Note: the PDK is modified. The flow below ran on ASAP7 with modified .lib files, in which the cells' delays, pin capacitances and power were randomly rescaled. The results are therefore not those of the original ASAP7. The other PDK files (.lef, .gds, wire RC) are unchanged.

$ cat src/rtl/c_bus_writeback.sv
// C-bus write-back stage: decodes the destination, buffers accepted writes in a
// small FIFO and issues one registered one-hot register-file strobe per cycle.
module c_bus_writeback #(
  parameter int DEPTH = 2,
  parameter int DW    = 16
) (
  input  logic                     Clock,
  input  logic                     Reset,
  input  logic [DW-1:0]            C_BUS_in,
  input  logic [1:0]               MUX1S,
  input  logic [4:0]               RG1_out,
  input  logic [4:0]               MUX1D_out,
  input  logic                     WB_VALID_in,
  output logic                     WB_READY_out,
  input  logic                     WB_EN_in,
  input  logic [4:0]               RD_ADDR_in,
  output logic                     PEND_HIT_out,
  output logic [15:0]              WE_out,
  output logic                     I_WE_out,
  output logic [DW-1:0]            W_DATA_out,
  output logic                     ERR_out,
  output logic [$clog2(DEPTH):0]   COUNT_out
);

  localparam int AW = $clog2(DEPTH);
  localparam int CW = AW + 1;
  localparam logic [4:0] I_CODE = 5'd23;

  function automatic logic is_legal(input logic [4:0] d);
    return ((d != 5'd0) && (d < 5'd16)) || (d == I_CODE);
  endfunction

  function automatic logic [15:0] reg_onehot(input logic [4:0] d);
    logic [15:0] r;
    r = '0;
    if ((d != 5'd0) && (d < 5'd16)) r[d[3:0]] = 1'b1;
    return r;
  endfunction

  logic [4:0]    dest_mem [DEPTH];
  logic [DW-1:0] data_mem [DEPTH];
  logic [AW-1:0] rd_ptr, wr_ptr;
  logic [CW-1:0] count;
  logic [4:0]    iss_dest;

  logic [4:0]    dest_p0;
  logic          sel_ok_p0, acc_p0, push_p0, drop_p0, pop_p0;
  logic [4:0]    head_dest;
  logic [AW-1:0] off;
  logic          hit;

  // Stage p0: destination decode and handshake
  always_comb begin
    dest_p0   = (MUX1S == 2'd1) ? RG1_out : MUX1D_out;
    sel_ok_p0 = (MUX1S == 2'd1) || (MUX1S == 2'd2);
    acc_p0    = WB_VALID_in && WB_READY_out && sel_ok_p0;
    push_p0   = acc_p0 && is_legal(dest_p0);
    drop_p0   = acc_p0 && !is_legal(dest_p0);
    pop_p0    = (count != '0) && WB_EN_in;
    head_dest = dest_mem[rd_ptr];
  end

  assign WB_READY_out = (count < CW'(DEPTH));
  assign COUNT_out    = count;

  always_ff @(posedge Clock or posedge Reset) begin
    if (Reset) begin
      rd_ptr  <= '0;
      wr_ptr  <= '0;
      count   <= '0;
      ERR_out <= 1'b0;
    end else begin
      if (push_p0) wr_ptr <= wr_ptr + 1'b1;
      if (pop_p0)  rd_ptr <= rd_ptr + 1'b1;
      if (push_p0 && !pop_p0)      count <= count + 1'b1;
      else if (!push_p0 && pop_p0) count <= count - 1'b1;
      if (drop_p0) ERR_out <= 1'b1;
    end
  end

  always_ff @(posedge Clock) begin
    if (push_p0) begin
      dest_mem[wr_ptr] <= dest_p0;
      data_mem[wr_ptr] <= C_BUS_in;
    end
  end

  // Stage p1: registered strobe; enables last exactly one cycle per entry
  always_ff @(posedge Clock or posedge Reset) begin
    if (Reset) begin
      WE_out     <= '0;
      I_WE_out   <= 1'b0;
      W_DATA_out <= '0;
      iss_dest   <= '0;
    end else if (pop_p0) begin
      WE_out     <= reg_onehot(head_dest);
      I_WE_out   <= (head_dest == I_CODE);
      W_DATA_out <= data_mem[rd_ptr];
      iss_dest   <= head_dest;
    end else begin
      WE_out   <= '0;
      I_WE_out <= 1'b0;
    end
  end

  // An entry is live when its distance from the head is below the occupancy
  always_comb begin
    hit = 1'b0;
    off = '0;
    for (int i = 0; i < DEPTH; i++) begin
      off = AW'(i) - rd_ptr;
      if (({1'b0, off} < count) && (dest_mem[i] == RD_ADDR_in)) hit = 1'b1;
    end
    if (((|WE_out) || I_WE_out) && (iss_dest == RD_ADDR_in)) hit = 1'b1;
    if (RD_ADDR_in == 5'd0) hit = 1'b0;
  end

  assign PEND_HIT_out = hit;

endmodule

$ cat config.mk
export PLATFORM = asap7
export DESIGN_NAME = c_bus_writeback
export DESIGN_NICKNAME = d
export VERILOG_FILES = /design/src/rtl/c_bus_writeback.sv
export SDC_FILE = /design/constraint.sdc
export NUM_CORES = 1
export LEC_CHECK = 0
export BUFFER_PORTS_ARGS = -buffer_cell BUFx4_ASAP7_75t_R
export CAP_MARGIN = 0
export CORE_MARGIN = 2
export CORE_UTILIZATION = 35
export CORNER = TC
export CTS_CLUSTER_DIAMETER = 10
export DETAILED_ROUTE_END_ITERATION = 10
export HOLD_SLACK_MARGIN = 12.0
export PLACE_DENSITY = 0.67
export SYNTH_ARGS = -nofsm -noshare
export SYNTH_HDL_FRONTEND = slang
export SYNTH_SLANG_ARGS = --single-unit
export TC_NLDM_LIB_FILES = /design/modified/asap7sc7p5t_AO_RVT_TT_nldm_211120.lib /design/modified/asap7sc7p5t_INVBUF_RVT_TT_nldm_220122.lib /design/modified/asap7sc7p5t_OA_RVT_TT_nldm_211120.lib /design/modified/asap7sc7p5t_SIMPLE_RVT_TT_nldm_211120.lib /design/modified/asap7sc7p5t_SEQ_RVT_TT_nldm_220123.lib
$ cat constraint.sdc
# times in ps, capacitances in fF
create_clock -name Clock -period 1130 [get_ports Clock]
set_input_delay 113 -clock Clock [delete_from_list [all_inputs] [get_ports Clock]]
set_output_delay 113 -clock Clock [all_outputs]
set_load 5 [all_outputs]
$ cat asap7_excerpts/config.mk
# Excerpt of asap7/config.mk
# A value set with ?= is a default, which the design's own settings replace.
export DONT_USE_CELLS          = *x1p*_ASAP7* *xp*_ASAP7*
export DONT_USE_CELLS          += SDF* ICG*
export PLACE_DENSITY ?= 0.60
export MIN_ROUTING_LAYER       ?= M2
export MIN_CLK_ROUTING_LAYER   ?= M4
export MAX_ROUTING_LAYER       ?= M7
$ cat asap7_excerpts/tech.lef
# Excerpt of asap7/lef/asap7_tech_1x_201209.lef
LAYER M2
  TYPE ROUTING ;
  DIRECTION HORIZONTAL ;
  WIDTH 0.018 ;
  PITCH 0.045 0.036 ;
END M2
LAYER M3
  TYPE ROUTING ;
  DIRECTION VERTICAL ;
  PITCH 0.036 ;
  WIDTH 0.018 ;
END M3
LAYER M4
  TYPE ROUTING ;
  DIRECTION HORIZONTAL ;
  PITCH 0.048 ;
  WIDTH 0.024 ;
END M4
LAYER M5
  TYPE ROUTING ;
  DIRECTION VERTICAL ;
  PITCH 0.048 ;
  WIDTH 0.024 ;
END M5
LAYER M6
  TYPE ROUTING ;
  DIRECTION HORIZONTAL ;
  PITCH 0.064 ;
  WIDTH 0.032 ;
END M6
LAYER M7
  TYPE ROUTING ;
  DIRECTION VERTICAL ;
  PITCH 0.064 ;
  WIDTH 0.032 ;
  TYPE ROUTING ;
  DIRECTION VERTICAL ;
END M7
# Excerpt of asap7/lef/asap7sc7p5t_28_R_1x_220121a.lef
SITE asap7sc7p5t
  CLASS CORE ;
  SIZE 0.054 BY 0.270 ;
END asap7sc7p5t
$ cat asap7_excerpts/setRC.tcl
# Excerpt of asap7/setRC.tcl
# kohm/um and fF/um, for estimates until the routed wires are extracted.
set_layer_rc -layer M2 -resistance 4.62311E-02 -capacitance 1.84542E-01
set_layer_rc -layer M3 -resistance 3.63251E-02 -capacitance 1.53955E-01
set_layer_rc -layer M4 -resistance 2.03083E-02 -capacitance 1.89434E-01
set_layer_rc -layer M5 -resistance 1.93005E-02 -capacitance 1.71593E-01
set_layer_rc -layer M6 -resistance 1.18619E-02 -capacitance 1.76146E-01
set_layer_rc -layer M7 -resistance 1.25311E-02 -capacitance 1.47030E-01
set_wire_rc -signal -resistance 3.23151E-02 -capacitance 1.73323E-01
set_wire_rc -clock -resistance 5.13971E-02 -capacitance 1.44549E-01
$ cat asap7_excerpts/modified/cells.lib
/* Modified .lib (not the original ASAP7 values) */
/* Excerpt of the modified library that the flow read. It holds, for a selection of cell families,
   the type with the most total area after synthesis of run 1. It also covers part of the worst
   setup path after synthesis of run 1. Delay tables are given for some arcs of that path, cut to
   the rows and columns near its slews and loads. Of an arc's conditions, only those that set its
   delay on the path are kept. Further tables are examples, with their first few index points only.
   Units and nominal conditions, the same in each file, are given once. Everything else is left out.
   */
/* /design/modified/asap7sc7p5t_AO_RVT_TT_nldm_211120.lib (modified) */
library (asap7sc7p5t_AO_RVT_TT_nldm_211120) {
  delay_model : table_lookup;
  capacitive_load_unit (1,ff);
  leakage_power_unit : "1pW";
  time_unit : "1ps";
  voltage_unit : "1V";
  nom_voltage : 0.7;
  lu_table_template (delay_template_7x7_x1) {
    variable_1 : input_net_transition;
    variable_2 : total_output_net_capacitance;
  }
  power_lut_template (power_template_7x7_x1) {
    variable_1 : input_transition_time;
    variable_2 : total_output_net_capacitance;
  }
  cell (AO21x1_ASAP7_75t_R) {
    area : 0.08748;
    leakage_power () {
      value : 53.3865;
    }
    pin (Y) {
      direction : output;
      function : "(A1 * A2) + (B)";
      max_capacitance : 46.08;
      internal_power () {
        related_pin : "B";
        when : "(!A1 * !A2)";
        rise_power (power_template_7x7_x1) {
          index_1 ("5, 10, 20");
          index_2 ("0.72, 1.44");
          values ( \
            "0.170812, 0.177663", \
            "0.163781, 0.170246", \
            "0.156893, 0.162341" \
          );
        }
      }
    }
    pin (A1) {
      direction : input;
      capacitance : 0.656109;
    }
    pin (A2) {
      direction : input;
      capacitance : 0.672624;
    }
    pin (B) {
      direction : input;
      capacitance : 0.67347;
    }
  }
  cell (AO221x2_ASAP7_75t_R) {
    area : 0.16038;
    pin (Y) {
      direction : output;
      function : "(A1 * A2) + (B1 * B2) + (C)";
      max_capacitance : 92.16;
      timing () {
        related_pin : "B1";
        timing_sense : positive_unate;
        timing_type : combinational;
        when : "(A1 * !A2 * B2 * !C)";
        cell_fall (delay_template_7x7_x1) {
          index_1 ("10, 20, 40");
          index_2 ("2.88, 5.76");
          values ( \
            "54.4604, 63.6937", \
            "58.2057, 67.4682", \
            "66.7177, 75.6119" \
          );
        }
      }
    }
    pin (A1) {
      direction : input;
      capacitance : 0.556193;
    }
    pin (A2) {
      direction : input;
      capacitance : 0.515818;
    }
    pin (B1) {
      direction : input;
      capacitance : 0.61072;
    }
    pin (B2) {
      direction : input;
      capacitance : 0.571965;
    }
    pin (C) {
      direction : input;
      capacitance : 0.567914;
    }
  }
}
/* /design/modified/asap7sc7p5t_INVBUF_RVT_TT_nldm_220122.lib (modified) */
library (asap7sc7p5t_INVBUF_RVT_TT_nldm_211120) {
  lu_table_template (delay_template_7x7_x1) {
    variable_1 : input_net_transition;
    variable_2 : total_output_net_capacitance;
  }
  cell (BUFx2_ASAP7_75t_R) {
    area : 0.0729;
    leakage_power () {
      value : 62.756;
    }
    pin (Y) {
      direction : output;
      function : "A";
      max_capacitance : 92.16;
    }
    pin (A) {
      direction : input;
      capacitance : 0.630449;
    }
  }
  cell (BUFx6f_ASAP7_75t_R) {
    area : 0.1458;
    pin (Y) {
      direction : output;
      function : "A";
      max_capacitance : 184.32;
      timing () {
        related_pin : "A";
        timing_sense : positive_unate;
        timing_type : combinational;
        cell_rise (delay_template_7x7_x1) {
          index_1 ("5, 10, 20, 40, 80, 160");
          index_2 ("5.76, 11.52");
          values ( \
            "21.0458, 26.2764", \
            "23.1688, 28.4068", \
            "27.2226, 32.4389", \
            "33.4446, 38.7182", \
            "41.948, 47.3134", \
            "53.2612, 58.8998" \
          );
        }
      }
    }
    pin (A) {
      direction : input;
      capacitance : 1.41939;
    }
  }
  cell (INVx1_ASAP7_75t_R) {
    area : 0.04374;
    leakage_power () {
      value : 39.9039;
    }
    pin (Y) {
      direction : output;
      function : "!A";
      max_capacitance : 46.08;
    }
    pin (A) {
      direction : input;
      capacitance : 0.719116;
    }
  }
  cell (INVx5_ASAP7_75t_R) {
    area : 0.10206;
    pin (Y) {
      direction : output;
      function : "!A";
      max_capacitance : 184.32;
      timing () {
        related_pin : "A";
        timing_sense : negative_unate;
        timing_type : combinational;
        cell_fall (delay_template_7x7_x1) {
          index_1 ("20, 40, 80");
          index_2 ("2.88, 5.76");
          values ( \
            "8.36914, 11.0715", \
            "10.9063, 14.6886", \
            "14.0881, 19.2869" \
          );
        }
      }
    }
    pin (A) {
      direction : input;
      capacitance : 3.37269;
    }
  }
}
/* /design/modified/asap7sc7p5t_OA_RVT_TT_nldm_211120.lib (modified) */
library (asap7sc7p5t_OA_RVT_TT_nldm_211120) {
  lu_table_template (delay_template_7x7_x1) {
    variable_1 : input_net_transition;
    variable_2 : total_output_net_capacitance;
  }
  power_lut_template (power_template_7x7_x1) {
    variable_1 : input_transition_time;
    variable_2 : total_output_net_capacitance;
  }
  cell (OA211x2_ASAP7_75t_R) {
    area : 0.11664;
    leakage_power () {
      value : 57.0406;
    }
    pin (Y) {
      direction : output;
      function : "(A1 * B * C) + (A2 * B * C)";
      max_capacitance : 92.16;
      timing () {
        related_pin : "A1";
        timing_sense : positive_unate;
        timing_type : combinational;
        cell_rise (delay_template_7x7_x1) {
          index_1 ("5, 10, 20");
          index_2 ("1.44, 2.88");
          values ( \
            "23.7048, 27.4773", \
            "24.9744, 28.7516", \
            "27.7633, 31.5269" \
          );
        }
      }
      internal_power () {
        related_pin : "C";
        when : "(!A1 * A2 * B)";
        rise_power (power_template_7x7_x1) {
          index_1 ("5, 10, 20");
          index_2 ("1.44, 2.88, 5.76");
          values ( \
            "0.280975, 0.290204, 0.301996", \
            "0.278032, 0.287469, 0.300071", \
            "0.275936, 0.284649, 0.296493" \
          );
        }
      }
    }
    pin (A1) {
      direction : input;
      capacitance : 0.492973;
    }
    pin (A2) {
      direction : input;
      capacitance : 0.522077;
    }
    pin (B) {
      direction : input;
      capacitance : 0.39775;
    }
    pin (C) {
      direction : input;
      capacitance : 0.408499;
    }
  }
}
/* /design/modified/asap7sc7p5t_SIMPLE_RVT_TT_nldm_211120.lib (modified) */
library (asap7sc7p5t_SIMPLE_RVT_TT_nldm_211120) {
  lu_table_template (delay_template_7x7_x1) {
    variable_1 : input_net_transition;
    variable_2 : total_output_net_capacitance;
  }
  cell (AND2x2_ASAP7_75t_R) {
    area : 0.08748;
    leakage_power () {
      value : 95.863;
    }
    pin (Y) {
      direction : output;
      function : "(A * B)";
      max_capacitance : 92.16;
      timing () {
        related_pin : "A";
        timing_sense : positive_unate;
        timing_type : combinational;
        cell_rise (delay_template_7x7_x1) {
          index_1 ("5, 10, 20");
          index_2 ("1.44, 2.88, 5.76");
          values ( \
            "17.6594, 20.9158, 26.5735", \
            "18.7602, 22.0068, 27.6863", \
            "20.8582, 24.0992, 29.7642" \
          );
        }
      }
    }
    pin (A) {
      direction : input;
      capacitance : 0.473659;
    }
    pin (B) {
      direction : input;
      capacitance : 0.515796;
    }
  }
  cell (NAND2x1_ASAP7_75t_R) {
    area : 0.08748;
    leakage_power () {
      value : 56.566;
    }
    pin (Y) {
      direction : output;
      function : "(!A) + (!B)";
      max_capacitance : 46.08;
    }
    pin (A) {
      direction : input;
      capacitance : 1.40606;
    }
    pin (B) {
      direction : input;
      capacitance : 1.40627;
    }
  }
  cell (NAND3x1_ASAP7_75t_R) {
    area : 0.16038;
    pin (Y) {
      direction : output;
      function : "(!A) + (!B) + (!C)";
      max_capacitance : 46.08;
      timing () {
        related_pin : "C";
        timing_sense : negative_unate;
        timing_type : combinational;
        cell_rise (delay_template_7x7_x1) {
          index_1 ("10, 20, 40");
          index_2 ("1.44, 2.88");
          values ( \
            "30.3394, 39.7478", \
            "35.9963, 45.5214", \
            "47.872, 57.4836" \
          );
        }
      }
    }
    pin (A) {
      direction : input;
      capacitance : 1.83688;
    }
    pin (B) {
      direction : input;
      capacitance : 1.78967;
    }
    pin (C) {
      direction : input;
      capacitance : 1.71536;
    }
  }
  cell (NOR2x1_ASAP7_75t_R) {
    area : 0.08748;
    leakage_power () {
      value : 36.1076;
    }
    pin (Y) {
      direction : output;
      function : "(!A * !B)";
      max_capacitance : 46.08;
      timing () {
        related_pin : "A";
        timing_sense : negative_unate;
        timing_type : combinational;
        cell_rise (delay_template_7x7_x1) {
          index_1 ("5, 10, 20");
          index_2 ("0.72, 1.44");
          values ( \
            "13.8642, 18.0554", \
            "16.1104, 20.3346", \
            "19.6766, 24.377" \
          );
        }
      }
    }
    pin (A) {
      direction : input;
      capacitance : 0.991346;
    }
    pin (B) {
      direction : input;
      capacitance : 1.00701;
    }
  }
  cell (OR4x1_ASAP7_75t_R) {
    area : 0.10206;
    leakage_power () {
      value : 46.19;
    }
    pin (Y) {
      direction : output;
      function : "(A) + (B) + (C) + (D)";
      max_capacitance : 46.08;
      timing () {
        related_pin : "B";
        timing_sense : positive_unate;
        timing_type : combinational;
        cell_fall (delay_template_7x7_x1) {
          index_1 ("5, 10");
          index_2 ("0.72, 1.44, 2.88");
          values ( \
            "46.3563, 51.8485, 60.775", \
            "47.7295, 53.2359, 62.1393" \
          );
        }
      }
    }
    pin (A) {
      direction : input;
      capacitance : 0.649831;
    }
    pin (B) {
      direction : input;
      capacitance : 0.601522;
    }
    pin (C) {
      direction : input;
      capacitance : 0.597077;
    }
    pin (D) {
      direction : input;
      capacitance : 0.618283;
    }
  }
  cell (TIEHIx1_ASAP7_75t_R) {
    area : 0.04374;
    leakage_power () {
      value : 0.5261;
    }
    pin (H) {
      direction : output;
      function : "1";
    }
  }
  cell (XNOR2x2_ASAP7_75t_R) {
    area : 0.16038;
    leakage_power () {
      value : 144.288;
    }
    pin (Y) {
      direction : output;
      function : "(A * B) + (!A * !B)";
      max_capacitance : 92.16;
      timing () {
        related_pin : "A";
        timing_sense : positive_unate;
        timing_type : combinational;
        when : "B";
        cell_rise (delay_template_7x7_x1) {
          index_1 ("5, 10");
          index_2 ("1.44, 2.88");
          values ( \
            "35.7506, 41.784", \
            "37.6355, 43.6682" \
          );
        }
      }
    }
    pin (A) {
      direction : input;
      capacitance : 0.943475;
    }
    pin (B) {
      direction : input;
      capacitance : 0.912138;
    }
  }
}
/* /design/modified/asap7sc7p5t_SEQ_RVT_TT_nldm_220123.lib (modified) */
library (asap7sc7p5t_SEQ_RVT_TT_nldm_220123) {
  lu_table_template (delay_template_7x7) {
    variable_1 : input_net_transition;
    variable_2 : total_output_net_capacitance;
  }
  power_lut_template (passive_power_template_7x1) {
    variable_1 : input_transition_time;
  }
  cell (DFFASRHQNx1_ASAP7_75t_R) {
    area : 0.37908;
    leakage_power () {
      value : 141.392;
    }
    pin (QN) {
      direction : output;
      function : "IQN";
      max_capacitance : 46.08;
      timing () {
        related_pin : "CLK";
        timing_sense : non_unate;
        timing_type : rising_edge;
        cell_rise (delay_template_7x7) {
          index_1 ("5, 10, 20");
          index_2 ("0.72, 1.44, 2.88");
          values ( \
            "58.466, 64.3788, 74.1018", \
            "60.4322, 66.343, 76.0727", \
            "64.2574, 70.1879, 79.907" \
          );
        }
      }
    }
    pin (CLK) {
      direction : input;
      capacitance : 0.629543;
      internal_power () {
        when : "(!D * !RESETN * !SETN * !QN)";
        rise_power (passive_power_template_7x1) {
          index_1 ("5, 10, 20");
          values ( \
            "0.38717, 0.382957, 0.375881" \
          );
        }
      }
    }
    pin (D) {
      direction : input;
      capacitance : 0.763883;
    }
    pin (RESETN) {
      direction : input;
      capacitance : 1.00611;
    }
    pin (SETN) {
      direction : input;
      capacitance : 1.46805;
    }
    ff (IQN,IQNN) {
      clear : "!SETN";
      clocked_on : "CLK";
      next_state : "!D";
      preset : "!RESETN";
    }
  }
}
Results with the modified .lib:
## Use of the excerpt's cells after synthesis of run 1

Cells by type:

| library cell | number | area (µm²) |
|---|---|---|
| DFFASRHQNx1 | 42 | 15.921 |
| AO21x1 | 48 | 4.199 |
| OA211x2 | 35 | 4.082 |
| INVx1 | 79 | 3.455 |
| AND2x2 | 39 | 3.412 |
| XNOR2x2 | 16 | 2.566 |
| NAND2x1 | 19 | 1.662 |
| BUFx2 | 20 | 1.458 |
| BUFx6f | 7 | 1.021 |
| NOR2x1 | 6 | 0.525 |
| OR4x1 | 4 | 0.408 |
| AO221x2 | 1 | 0.160 |
| NAND3x1 | 1 | 0.160 |
| INVx5 | 1 | 0.102 |
| TIEHIx1 | 1 | 0.044 |
| other types (22) | 142 | 23.328 |
| total | 461 | 62.504 |

## Cell delays on the worst setup path before layout of run 1

Ideal clock, no wire load.

- Path type: in2reg
- Arrival at the input port: 113.0 ps

Arcs:

| library cell | timing arc | edges | input transition (ps) | load (fF) | cell delay (ps) |
|---|---|---|---|---|---|
| BUFx6f | A to Y | rise to rise | 0.0 | 11.05 | 23.7 |
| INVx5 | A to Y | rise to fall | 25.1 | 3.36 | 9.5 |
| OR4x1 | B to Y | fall to fall | 10.0 | 0.61 | 46.9 |
| AO221x2 | B1 to Y | fall to fall | 17.9 | 3.30 | 58.8 |
| NAND3x1 | C to Y | fall to rise | 29.5 | 2.09 | 46.0 |
| BUFx6f | A to Y | rise to rise | 54.1 | 10.13 | 40.5 |
| AO21x2 | A2 to Y | rise to rise | 24.9 | 2.84 | 41.7 |
| BUFx6f | A to Y | rise to rise | 25.3 | 8.60 | 31.4 |
| AO21x2 | A2 to Y | rise to rise | 21.1 | 0.76 | 32.8 |

- Arrival: 444.3 ps
- Data required time: 1106.6 ps
- Setup slack: 662.4 ps

Results with the modified .lib:
==> results of run 1 <==
==> worst paths after layout <==
check / end / slack, ps / start
max in group asynchronous: WE_out[8] / 1001 / Reset
min: iss_dest[4] / 66 / iss_dest[4]
max reg2reg: WE_out[4] / 656 / rd_ptr
min in group asynchronous: W_DATA_out[10] / 73 / Reset
max: PEND_HIT_out / 478 / rd_ptr
min reg2reg: iss_dest[4] / 66 / iss_dest[4]
==> critical path, delay by kind of cell, from the launching register on <==
kind / cells / cell delay (ps)
compound gates: 3 / 96
buf+inv: 3 / 162
flops: 1 / 154
simple gates: 1 / 38
==> cells in the final DEF (no fill, tap or decap), drive strengths merged, types with 15 or more instances in the layout <==
cell	instances
OA211	35
OA21	23
BUF	85
AO21	66
NAND2	20
TIEHI	42
DFFASRHQN	42
XNOR2	16
DFFHQN	42
AND2	39
INV	87
AOI21	15
==> logic make-up after synthesis <==
kind of cell | share of synthesized area [%]
flops | 45.07
compound gates | 26.45
xor+xnor | 4.619
other cells | 0.1400
buf+inv | 9.750
simple gates | 13.97
==> sequential cells by signal, indices dropped and copies added, names as in the netlist <==
| signal | cells |
|---|---|
| data_mem | 32 |
| W_DATA_out | 16 |
| WE_out | 15 |
| dest_mem | 10 |
| iss_dest | 5 |
| COUNT_out | 2 |
| ERR_out | 1 |
| I_WE_out | 1 |
| rd_ptr | 1 |
| wr_ptr | 1 |
==> stage by stage <==
step           std cells  power (uW)
2_1_floorplan        502       468.3
3_5_place_dp         646       509.7
5_1_grt              662       589.9
4_1_cts              662       574.9
6_report             662       572.2
3_3_place_gp         646       506.7
==> report_power, final <==
group	total (uW)	internal (uW)	switching, uW
Clock	69.9	30.4	39.5
Combinational	257	147	111
Sequential	245	211	33.7
==> routing by layer <==
| metal | share of wire (%) | track usage (%) | vias to the layer above |
|---|---|---|---|
| M3 | 45 | 9.121 | 192 |
| M6 | 0 | 0 | 0 |
| M7 | 0 | 0 | - |
| M5 | 4.7 | 1.934 | 0 |
| M4 | 9.2 | 1.980 | 59 |
| M1 | - | - | 1678 |
| M2 | 41 | 11.05 | 2197 |
==> area by class of cell <==
class / count / area (um^2)
tie: 43 / 1.881
tap: 96 / 2.799
multi-input combinational: 267 / 28.15
inverter: 81 / 3.630
sequential: 84 / 28.17
clock inverter: 6 / 0.4957
clock buffer: 10 / 1.356
fill: 851 / 98.05
timing repair buffer: 75 / 7.625
==> summary.md, run 1 <==
| Metric | Value |
|---|---|
| Status | `finished clean` |
| Worst slack, placed | `about 540 ps` |
| Ports | `between 70 and 80` |
| Share of cells above drive strength 1 | `just over 40%` |
| Sequential fraction of the synthesis area | `between 40% and 50%` |
| Sink Count | `between 80 and 90` |
| Setup violations, final | `0` |
| DRT antenna net count | `0` |
| IO Port Bufs | `between 70 and 80` |
| Hold Path Depth | `1` |
| Final Cycle Share | `between 50% and 60%` |
| Initial Util | `a little over a third` |
| CTS tree | `built` |
| Most common cell in the netlist | `INVx1` |
| Critical path startpoint category | `register` |
| Max-slew violations | `0` |
| Area of the core | `172.2 um^2` |
| Via Count | `around 4,100` |
| Synth unique cells | `37` |
| Worst Tran Pin Value | `around 230 ps` |
| Most instantiated cells after synthesis | `INVx1 (79), AO21x1 (48), DFFASRHQNx1 (42), DFFHQNx1 (42), AND2x2 (39)` |
| Routed vias/inst | `6.233` |
| M4 Routed Length | `around 110 um` |
| Antenna diode count | `0` |
| Area Growth Syn to Fin | `18.57%` |
| Synth Instances | `roughly 460` |
| Nets | `approximately 600` |
| Post-synth top flop | `DFFHQNx1` |
| Total of max-cap violations | `0` |
| TritonRoute pass-1 iters | `4` |
| Worst Reg-to-Reg Cells | `6` |
| Area after DPL | `just over 70 um^2` |
| CTS Hold Buffers Added | `0` |
| #FFs+latches synth | `84` |
| Minimum clock period | `approximately 650 ps` |
| First-pass GRT wire length | `between 1500 and 2000 um` |
| Cell area power density | `just under 8000 nW/um^2` |
| Synth Warn # | `1` |
| Num CTS Buffers | `9` |
| Overall die area | `approximately 300 um^2` |
| Post-CTS Setup Bufs | `0` |
| Ys async rst share | `around half` |
| Clk buf depth | `2` |
| WL M2 | `approximately 500 um` |
| Largest net degree at the start of global routing | `47` |
| Crit path arrival time | `539 ps` |
| CP Capture Type | `output pin` |
| Syn Area/Cell | `between 0.1 and 0.15 um^2` |
| # rows | `between 40 and 50` |
| Crit-path max FO | `25` |
| Worst path cell trace | `INVx1 -> OA21x2 -> OR3x1 -> OA211x2 -> INVx1 -> OA21x2 -> BUFx4` |
| Area of the mapped netlist | `between 60 and 70 um^2` |
| DRC | `0` |
| CTS root buf | `BUFx4` |
| Post-Route Skew | `about 7.5 ps` |
| H-Tree Level Count | `3` |
| DRT iter0 DRCs | `99` |
| Achievable Freq | `~1.5 GHz` |
| CP max stage delay | `between 150 and 200 ps` |
| Vias in the first global route | `about 3,800` |
| Post-synth top area cell | `DFFASRHQNx1` |
| Post-Route WL | `between 1000 and 1500 um` |
| Total GRT Usage | `between 4 and 5%` |
| Crit-path slowest cell | `DFFASRHQNx1` |
| Fin Setup TNS | `0 ps` |
| Slew headroom | `between 20% and 30%` |
| Final HPWL DP | `approximately 950 um` |
| Skew-Pair Late Insertion Delay | `between 80 and 90 ps` |
| Post_cts resized | `0` |
| VDD IR max | `between 1.5 and 2 mV` |
| Design area | `roughly 74 um^2` |
| Die Y | `17.36 um` |
| Fin worst setup slack | `478.2 ps` |
| Gr ovfl total | `0` |
| Area contributors post-synth | `DFFASRHQNx1 (25%), DFFHQNx1 (20%), AO21x1 (6.7%), OA211x2 (6.5%), INVx1 (5.5%)` |
| Kind of critical path | `register to output pin` |
| Critical path required time | `between 1000 and 1500 ps` |
| Layout Utilization | `a little over two fifths` |
| Gp weighted congestion | `between 0.5 and 0.6` |
| Final Hold Vio Count | `0` |
| Drt wl/cell | `~1.8 um` |
| Synth top area share | `approximately a quarter` |
| Die width | `roughly 17 um` |
| Worst-path clk slew | `slightly below 40 ps` |
| Worst Hold Margin | `between 60 and 70 ps` |
| M3 wire len | `546 um` |
| Min-Delay Path Class | `register to register` |
| Unrepaired setup endpoints after global routing | `false` |
| Lkg Pwr | `between 0.02 and 0.03 uW` |
Note: power is estimated with default switching activity, not from simulation.
==> inputs of run 2 (changes only) <==
clock period = 600 ps   (was 1130 ps; I/O delays follow)
Results with the modified .lib:
==> run 2 against run 1 <==
Highest routed layer unchanged. Total power is 85% higher. Largest cell class unchanged. Critical path type unchanged. Clock skew is 0.83 ps lower. Largest power group unchanged. Routed wire length is 1.3% higher.
==> summary.md, run 2 (synthesis gave the netlist of run 1 again) <==
| Metric | Value |
|---|---|
| Die width | `17.36 um (unchanged)` |
| Area of the core | `172.2 um^2 (unchanged)` |
| Overall die area | `301.5 um^2 (unchanged)` |
| DP Cell Count | `649 (+0.46%)` |
| TritonRoute pass-1 iters | `3 (-1)` |
| Final Cycle Share | `around nine tenths` |
| IO Port Bufs | `73 (unchanged)` |
| Largest net degree at the start of global routing | `43 (-8.5%)` |
| Share of cells above drive strength 1 | `41.48% (+0.31 points)` |
| CTS tree | `built` |
| Clk buf depth | `2 (unchanged)` |
| Post-CTS Setup Bufs | `0 (unchanged)` |
| Max-slew violations | `0 (unchanged)` |
| FF-to-FF End | `data_mem[0][15]` |
| Area Growth Syn to Fin | `18.66% (about the same)` |
| Worst hold start | `WB_EN_in` |
| CP Capture Type | `output pin` |
| Total of max-cap violations | `0 (unchanged)` |
| Largest Register | `data_mem` |
| Worst Hold End | `COUNT_out[1]` |
| Gr ovfl total | `0 (unchanged)` |
| VDD IR max | `2.977 mV (+90%)` |
| Cell area power density | `14,270 nW/um^2 (+85%)` |
| Crit-path slowest cell | `DFFASRHQNx1` |
| Crit-path max FO | `25 (unchanged)` |
| H-Tree Level Count | `3 (unchanged)` |
| Sink Count | `84 (unchanged)` |
| Total GRT Usage | `4.891% (-0.023 points)` |
| Final std cells w/o fill | `665 (+0.45%)` |
| Antenna diode count | `0 (unchanged)` |
| Gp weighted congestion | `0.5251 (-1.1%)` |
| DRC | `0 (unchanged)` |
| Fin Setup TNS | `0 ps (unchanged)` |
| Final Hold Vio Count | `0 (unchanged)` |
| Worst path cell trace | `INVx1 -> BUFx3 -> OA21x2 -> OR3x1 -> OA211x2 -> INVx1 -> OA21x2 -> BUFx4` |
| Worst Tran Pin Value | `239.6 ps (+10.89 ps)` |
| Post-Route Skew | `6.705 ps (-0.8303 ps)` |
| Final HPWL DP | `957.2 um (+1.2%)` |
| Top Registers | `data_mem (32), W_DATA_out (16), WE_out (15)` |
| Num CTS Buffers | `9 (unchanged)` |
| Achievable Freq | `1.826 GHz` |
| Drt wl/cell | `1.833 um (+0.87%)` |
| Lkg Pwr | `0.02939 uW (-0.65%)` |
| Critical path required time | `540 ps (-477 ps)` |
| Commonest non-fill, non-tap cell in the layout | `BUFx4` |
| Routed vias/inst | `6.271 (+0.61%)` |
| Kind of critical path | `register to output pin` |
| FF-to-FF Start | `COUNT_out[1]` |
| First-pass GRT wire length | `1943 um (about the same)` |
| CTS Hold Buffers Added | `0 (unchanged)` |
| Die Y | `17.36 um (unchanged)` |
| Worst Reg-to-Reg Cells | `5 (-1)` |
| Buffers & Inverters on Critical Path | `4 (+1)` |
| Via Count | `4,170 (+1.1%)` |
| DRT antenna net count | `0 (unchanged)` |
| Skew-Pair Late Insertion Delay | `85 ps (about the same)` |
| Initial Util | `36.31% (unchanged)` |
| Commonest non-fill, non-tap cells in the layout | `BUFx4 (82), INVx1 (78), AO21x1 (48)` |
| CP max stage delay | `152 ps (-2 ps)` |
| Critical path startpoint category | `register` |
| Max FFs per register | `32 (unchanged)` |
| Post-Route WL | `1219 um (+1.3%)` |
| Minimum clock period | `approximately 550 ps` |
| Unrepaired setup endpoints after global routing | `false` |
| Crit path arrival time | `488 ps (-51 ps)` |
| Ports | `75 (unchanged)` |
| Worst-path clk slew | `38 ps (about the same)` |
| Min-Delay Path Class | `input port to register` |
| Post_cts resized | `0 (unchanged)` |
| Nets | `601 (+0.50%)` |
| Crit path max-delay family | `flip-flops` |
| Reg2Reg Setup Slack | `174 ps (-482 ps)` |
| CTS root buf | `BUFx4` |
| Hold Path Depth | `3 (+2)` |
| # rows | `48 (unchanged)` |
| Status | `finished clean` |
| Slew headroom | `25.13% (-3.4 points)` |
| DRT iter0 DRCs | `118 (+19%)` |
| Vias in the first global route | `3,865 (+1.0%)` |
| Setup violations, final | `0 (unchanged)` |
## run 2: power by group
part / internal, uW / switching (uW)
Sequential: 398 / 55.9
Clock: 39.1 / 70.8
Combinational: 277 / 218
## run 2: per-stage QoR
| stage | setup WS [ps] | util, % | hold slack [ps] | power (uW) | area (um^2) |
|---|---|---|---|---|---|
| 6_report | 52.39 | 43.08 | 18.31 | 1059 | 74.17 |
| 5_1_grt | 29.20 | 43.08 | 15.34 | 1092 | 74.17 |
| 4_1_cts | 46.54 | 43.08 | 16.74 | 1064 | 74.17 |
| 3_5_place_dp | 113.1 | 42.12 | 67.95 | 962.3 | 72.52 |
| 3_3_place_gp | 121.0 | 42.12 | 68.21 | 956.8 | 72.52 |
| 2_1_floorplan | 185.4 | - | 64.67 | 881.9 | 64.30 |
## run 2: how the worst max path moves through the flow
| stage | from | slack [ps] | end | depth (start not counted) |
|---|---|---|---|---|
| after floorplan | MUX1S[0] | 185 | data_mem[0][10] | 9 |
| after global placement | MUX1S[0] | 121 | data_mem[0][9] | 7 |
| after detailed placement | MUX1S[0] | 113 | data_mem[0][8] | 7 |
| after CTS | rd_ptr | 47 | PEND_HIT_out | 8 |
| after global routing | rd_ptr | 29 | PEND_HIT_out | 8 |
| final | rd_ptr | 52 | PEND_HIT_out | 8 |
## run 2: layout make-up
class,instances,area (um^2)
inverter,81,3.630
multi-input combinational,267,28.15
fill,863,97.99
timing repair buffer,78,7.888
clock buffer,10,0.9914
tap,96,2.799
clock inverter,6,0.6561
tie,43,1.881
sequential,84,28.17
## run 2: metal layers
metal,up-vias,wire length (um),GRT usage [%]
M1,1684,-,-
M2,2241,502,10.97
M3,188,555,9.220
M4,57,107,1.928
M5,0,53,1.800
M6,0,0,0
M7,-,0,0
## run 2: worst min-delay path, stage by stage
cell and delay (ps):
BUFx4 25, AOI21x1 13, AO21x1 28
==> inputs of run 3 (changes only) <==
CORE_MARGIN = default   (was 2)
MAX_ROUTING_LAYER = M5   (was default)
Results with the modified .lib:
==> run 3 against run 2 <==
Combinational power up 0.8%. Global-route usage up 2.9 points. Sequential power down 1%. Total power up 4.1%. Count of clock-buffer cells in the layout up 1. Fmax up 12%. Via count down 2.7%. Largest cell class unchanged.
==> summary.md, run 3 (synthesis gave the netlist of run 1 again) <==
| Metric | Value |
|---|---|
| Setup violations, final | `0 (unchanged)` |
| Total of max-cap violations | `0 (unchanged)` |
| Layout Utilization | `42.77% (-0.32 points)` |
| Max-slew violations | `0 (unchanged)` |
| Post_cts resized | `0 (unchanged)` |
| Commonest non-fill, non-tap cells in the layout | `BUFx4 (82), INVx1 (78), AO21x1 (48)` |
| Final Hold Vio Count | `0 (unchanged)` |
| Skew-Pair Late Insertion Delay | `86 ps (about the same)` |
| Critical path required time | `540 ps (about the same)` |
| Die width | `15.36 um (-12%)` |
| Crit path arrival time | `430 ps (-57 ps)` |
| CTS tree | `built` |
| Worst-path clk slew | `40 ps (+2 ps)` |
| Min-Delay Path Class | `input port to register` |
| Num CTS Buffers | `9 (unchanged)` |
| Cell area power density | `14,660 nW/um^2 (+2.7%)` |
| Lkg Pwr | `0.03016 uW (+2.6%)` |
| First-pass GRT wire length | `1829 um (-5.9%)` |
| CTS root buf | `BUFx4` |
| Area Growth Syn to Fin | `20.25%` |
| Post-Route WL | `1131 um (-7.2%)` |
| Gr ovfl total | `0 (unchanged)` |
| Worst path cell trace | `XNOR2x2 -> OR4x1 -> OR3x1 -> OA211x2 -> INVx1 -> OA21x2 -> BUFx4` |
| Slew headroom | `27.27% (+2.1 points)` |
| Fin Setup TNS | `0 ps (unchanged)` |
| Final HPWL DP | `882.1 um (-7.8%)` |
| Initial Util | `35.56% (-0.74 points)` |
| H-Tree Level Count | `3 (unchanged)` |
| Final std cells w/o fill | `668 (+0.45%)` |
| Total GRT Usage | `7.835% (+2.9 points)` |
| CP Capture Type | `output pin` |
| Achievable Freq | `2.039 GHz (+12%)` |
| Sink Count | `84 (unchanged)` |
| DRT antenna net count | `0 (unchanged)` |
| Vias in the first global route | `3,812 (-1.4%)` |
| Final Cycle Share | `81.73% (-9.5 points)` |
| Max FFs per register | `32 (unchanged)` |
| Post-CTS Setup Bufs | `0 (unchanged)` |
| Drt wl/cell | `1.693 um (-7.6%)` |
| CP max stage delay | `86 ps (-66 ps)` |
| Commonest non-fill, non-tap cell in the layout | `BUFx4` |
| Largest net degree at the start of global routing | `43 (unchanged)` |
| Status | `finished clean` |
| Routed vias/inst | `6.076 (-3.1%)` |
| Largest Register | `data_mem` |
| Post-Route Skew | `7.191 ps (+0.4858 ps)` |
| Minimum clock period | `490.4 ps (-57.24 ps)` |
| DRC | `0 (unchanged)` |
| Gp weighted congestion | `0.5673 (+8.0%)` |
| TritonRoute pass-1 iters | `4 (+1)` |
| VDD IR max | `3.529 mV (+19%)` |
| Crit-path slowest cell | `DFFHQNx1` |
| Kind of critical path | `register to output pin` |
| Crit-path max FO | `4 (-84%)` |
| Clk buf depth | `2 (unchanged)` |
| Die Y | `15.36 um (-12%)` |
| Antenna diode count | `0 (unchanged)` |
| Top Registers | `data_mem (32), W_DATA_out (16), WE_out (15)` |
| IO Port Bufs | `73 (unchanged)` |
| CTS Hold Buffers Added | `0 (unchanged)` |
| Critical path startpoint category | `register` |
| Unrepaired setup endpoints after global routing | `false` |
| Area of the core | `175.7 um^2 (+2.1%)` |
| Worst Tran Pin Value | `232.7 ps (-6.828 ps)` |
| Overall die area | `236.0 um^2 (-22%)` |
| Via Count | `4,059 (-2.7%)` |
| Nets | `602 (+0.17%)` |
| Ports | `75 (unchanged)` |
| Share of cells above drive strength 1 | `41.58% (+0.10 points)` |
| DP Cell Count | `652 (+0.46%)` |
| DRT iter0 DRCs | `52 (-56%)` |
| # rows | `49 (+2.1%)` |
==> run 3: per-layer routing <==
| layer | part of all wire [%] | wire length [um] | GRT usage (%) | up-vias |
|---|---|---|---|---|
| M6 | 0 | 0 | - | 0 |
| M4 | 7.2 | 81 | 1.772 | 42 |
| M2 | 44 | 493 | 14.79 | 2159 |
| M3 | 46 | 518 | 11.22 | 172 |
| M7 | 0 | 0 | - | - |
| M5 | 3.4 | 38 | 1.754 | 0 |
| M1 | - | - | - | 1686 |
==> run 3: stage by stage <==
stage / hold slack (ps) / instance area, um^2 / power [uW] / setup WS [ps]
final: 15.97 / 75.16 / 1102 / 109.6
after global routing: 13.33 / 75.16 / 1134 / 95.00
after CTS: 15.53 / 75.16 / 1106 / 107.7
after detailed placement: 66.88 / 72.67 / 961.6 / 114.0
after global placement: 66.20 / 72.67 / 956.1 / 121.4
after floorplan: 64.67 / 64.30 / 881.9 / 185.4
==> run 3: worst paths after layout <==
path	startpoint	endpoint	slack, ps	depth (start not counted)
hold reg to reg	iss_dest[4]	iss_dest[4]	65	1
hold / removal	WB_EN_in	COUNT_out[1]	16	3
max in group asynchronous	Reset	wr_ptr	522	2
setup reg to reg	COUNT_out[1]	data_mem[0][11]	170	5
min in group asynchronous	Reset	W_DATA_out[5]	23	2
setup / recovery	dest_mem[0][2]	PEND_HIT_out	110	7
==> run 3: critical path: cells and delay by family (launching register included) <==
kind,cells,cell delay (ps)
compound gates,2,53
xor+xnor,1,70
buf+inv,2,43
flops,1,86
simple gates,2,92
==> run 3: area by class of cell <==
| class | instances | area [um^2] |
|---|---|---|
| tap | 98 | 2.858 |
| inverter | 81 | 3.630 |
| multi-input combinational | 267 | 28.15 |
| fill | 907 | 100.6 |
| clock buffer | 11 | 1.793 |
| sequential | 84 | 28.17 |
| clock inverter | 5 | 0.6998 |
| tie | 43 | 1.881 |
| timing repair buffer | 79 | 7.975 |
==> run 3: power by group <==
part | internal (uW) | switching [uW]
sequential | 398 | 51.1
clock | 77.0 | 77.2
combinational | 279 | 220
total | 753 | 348
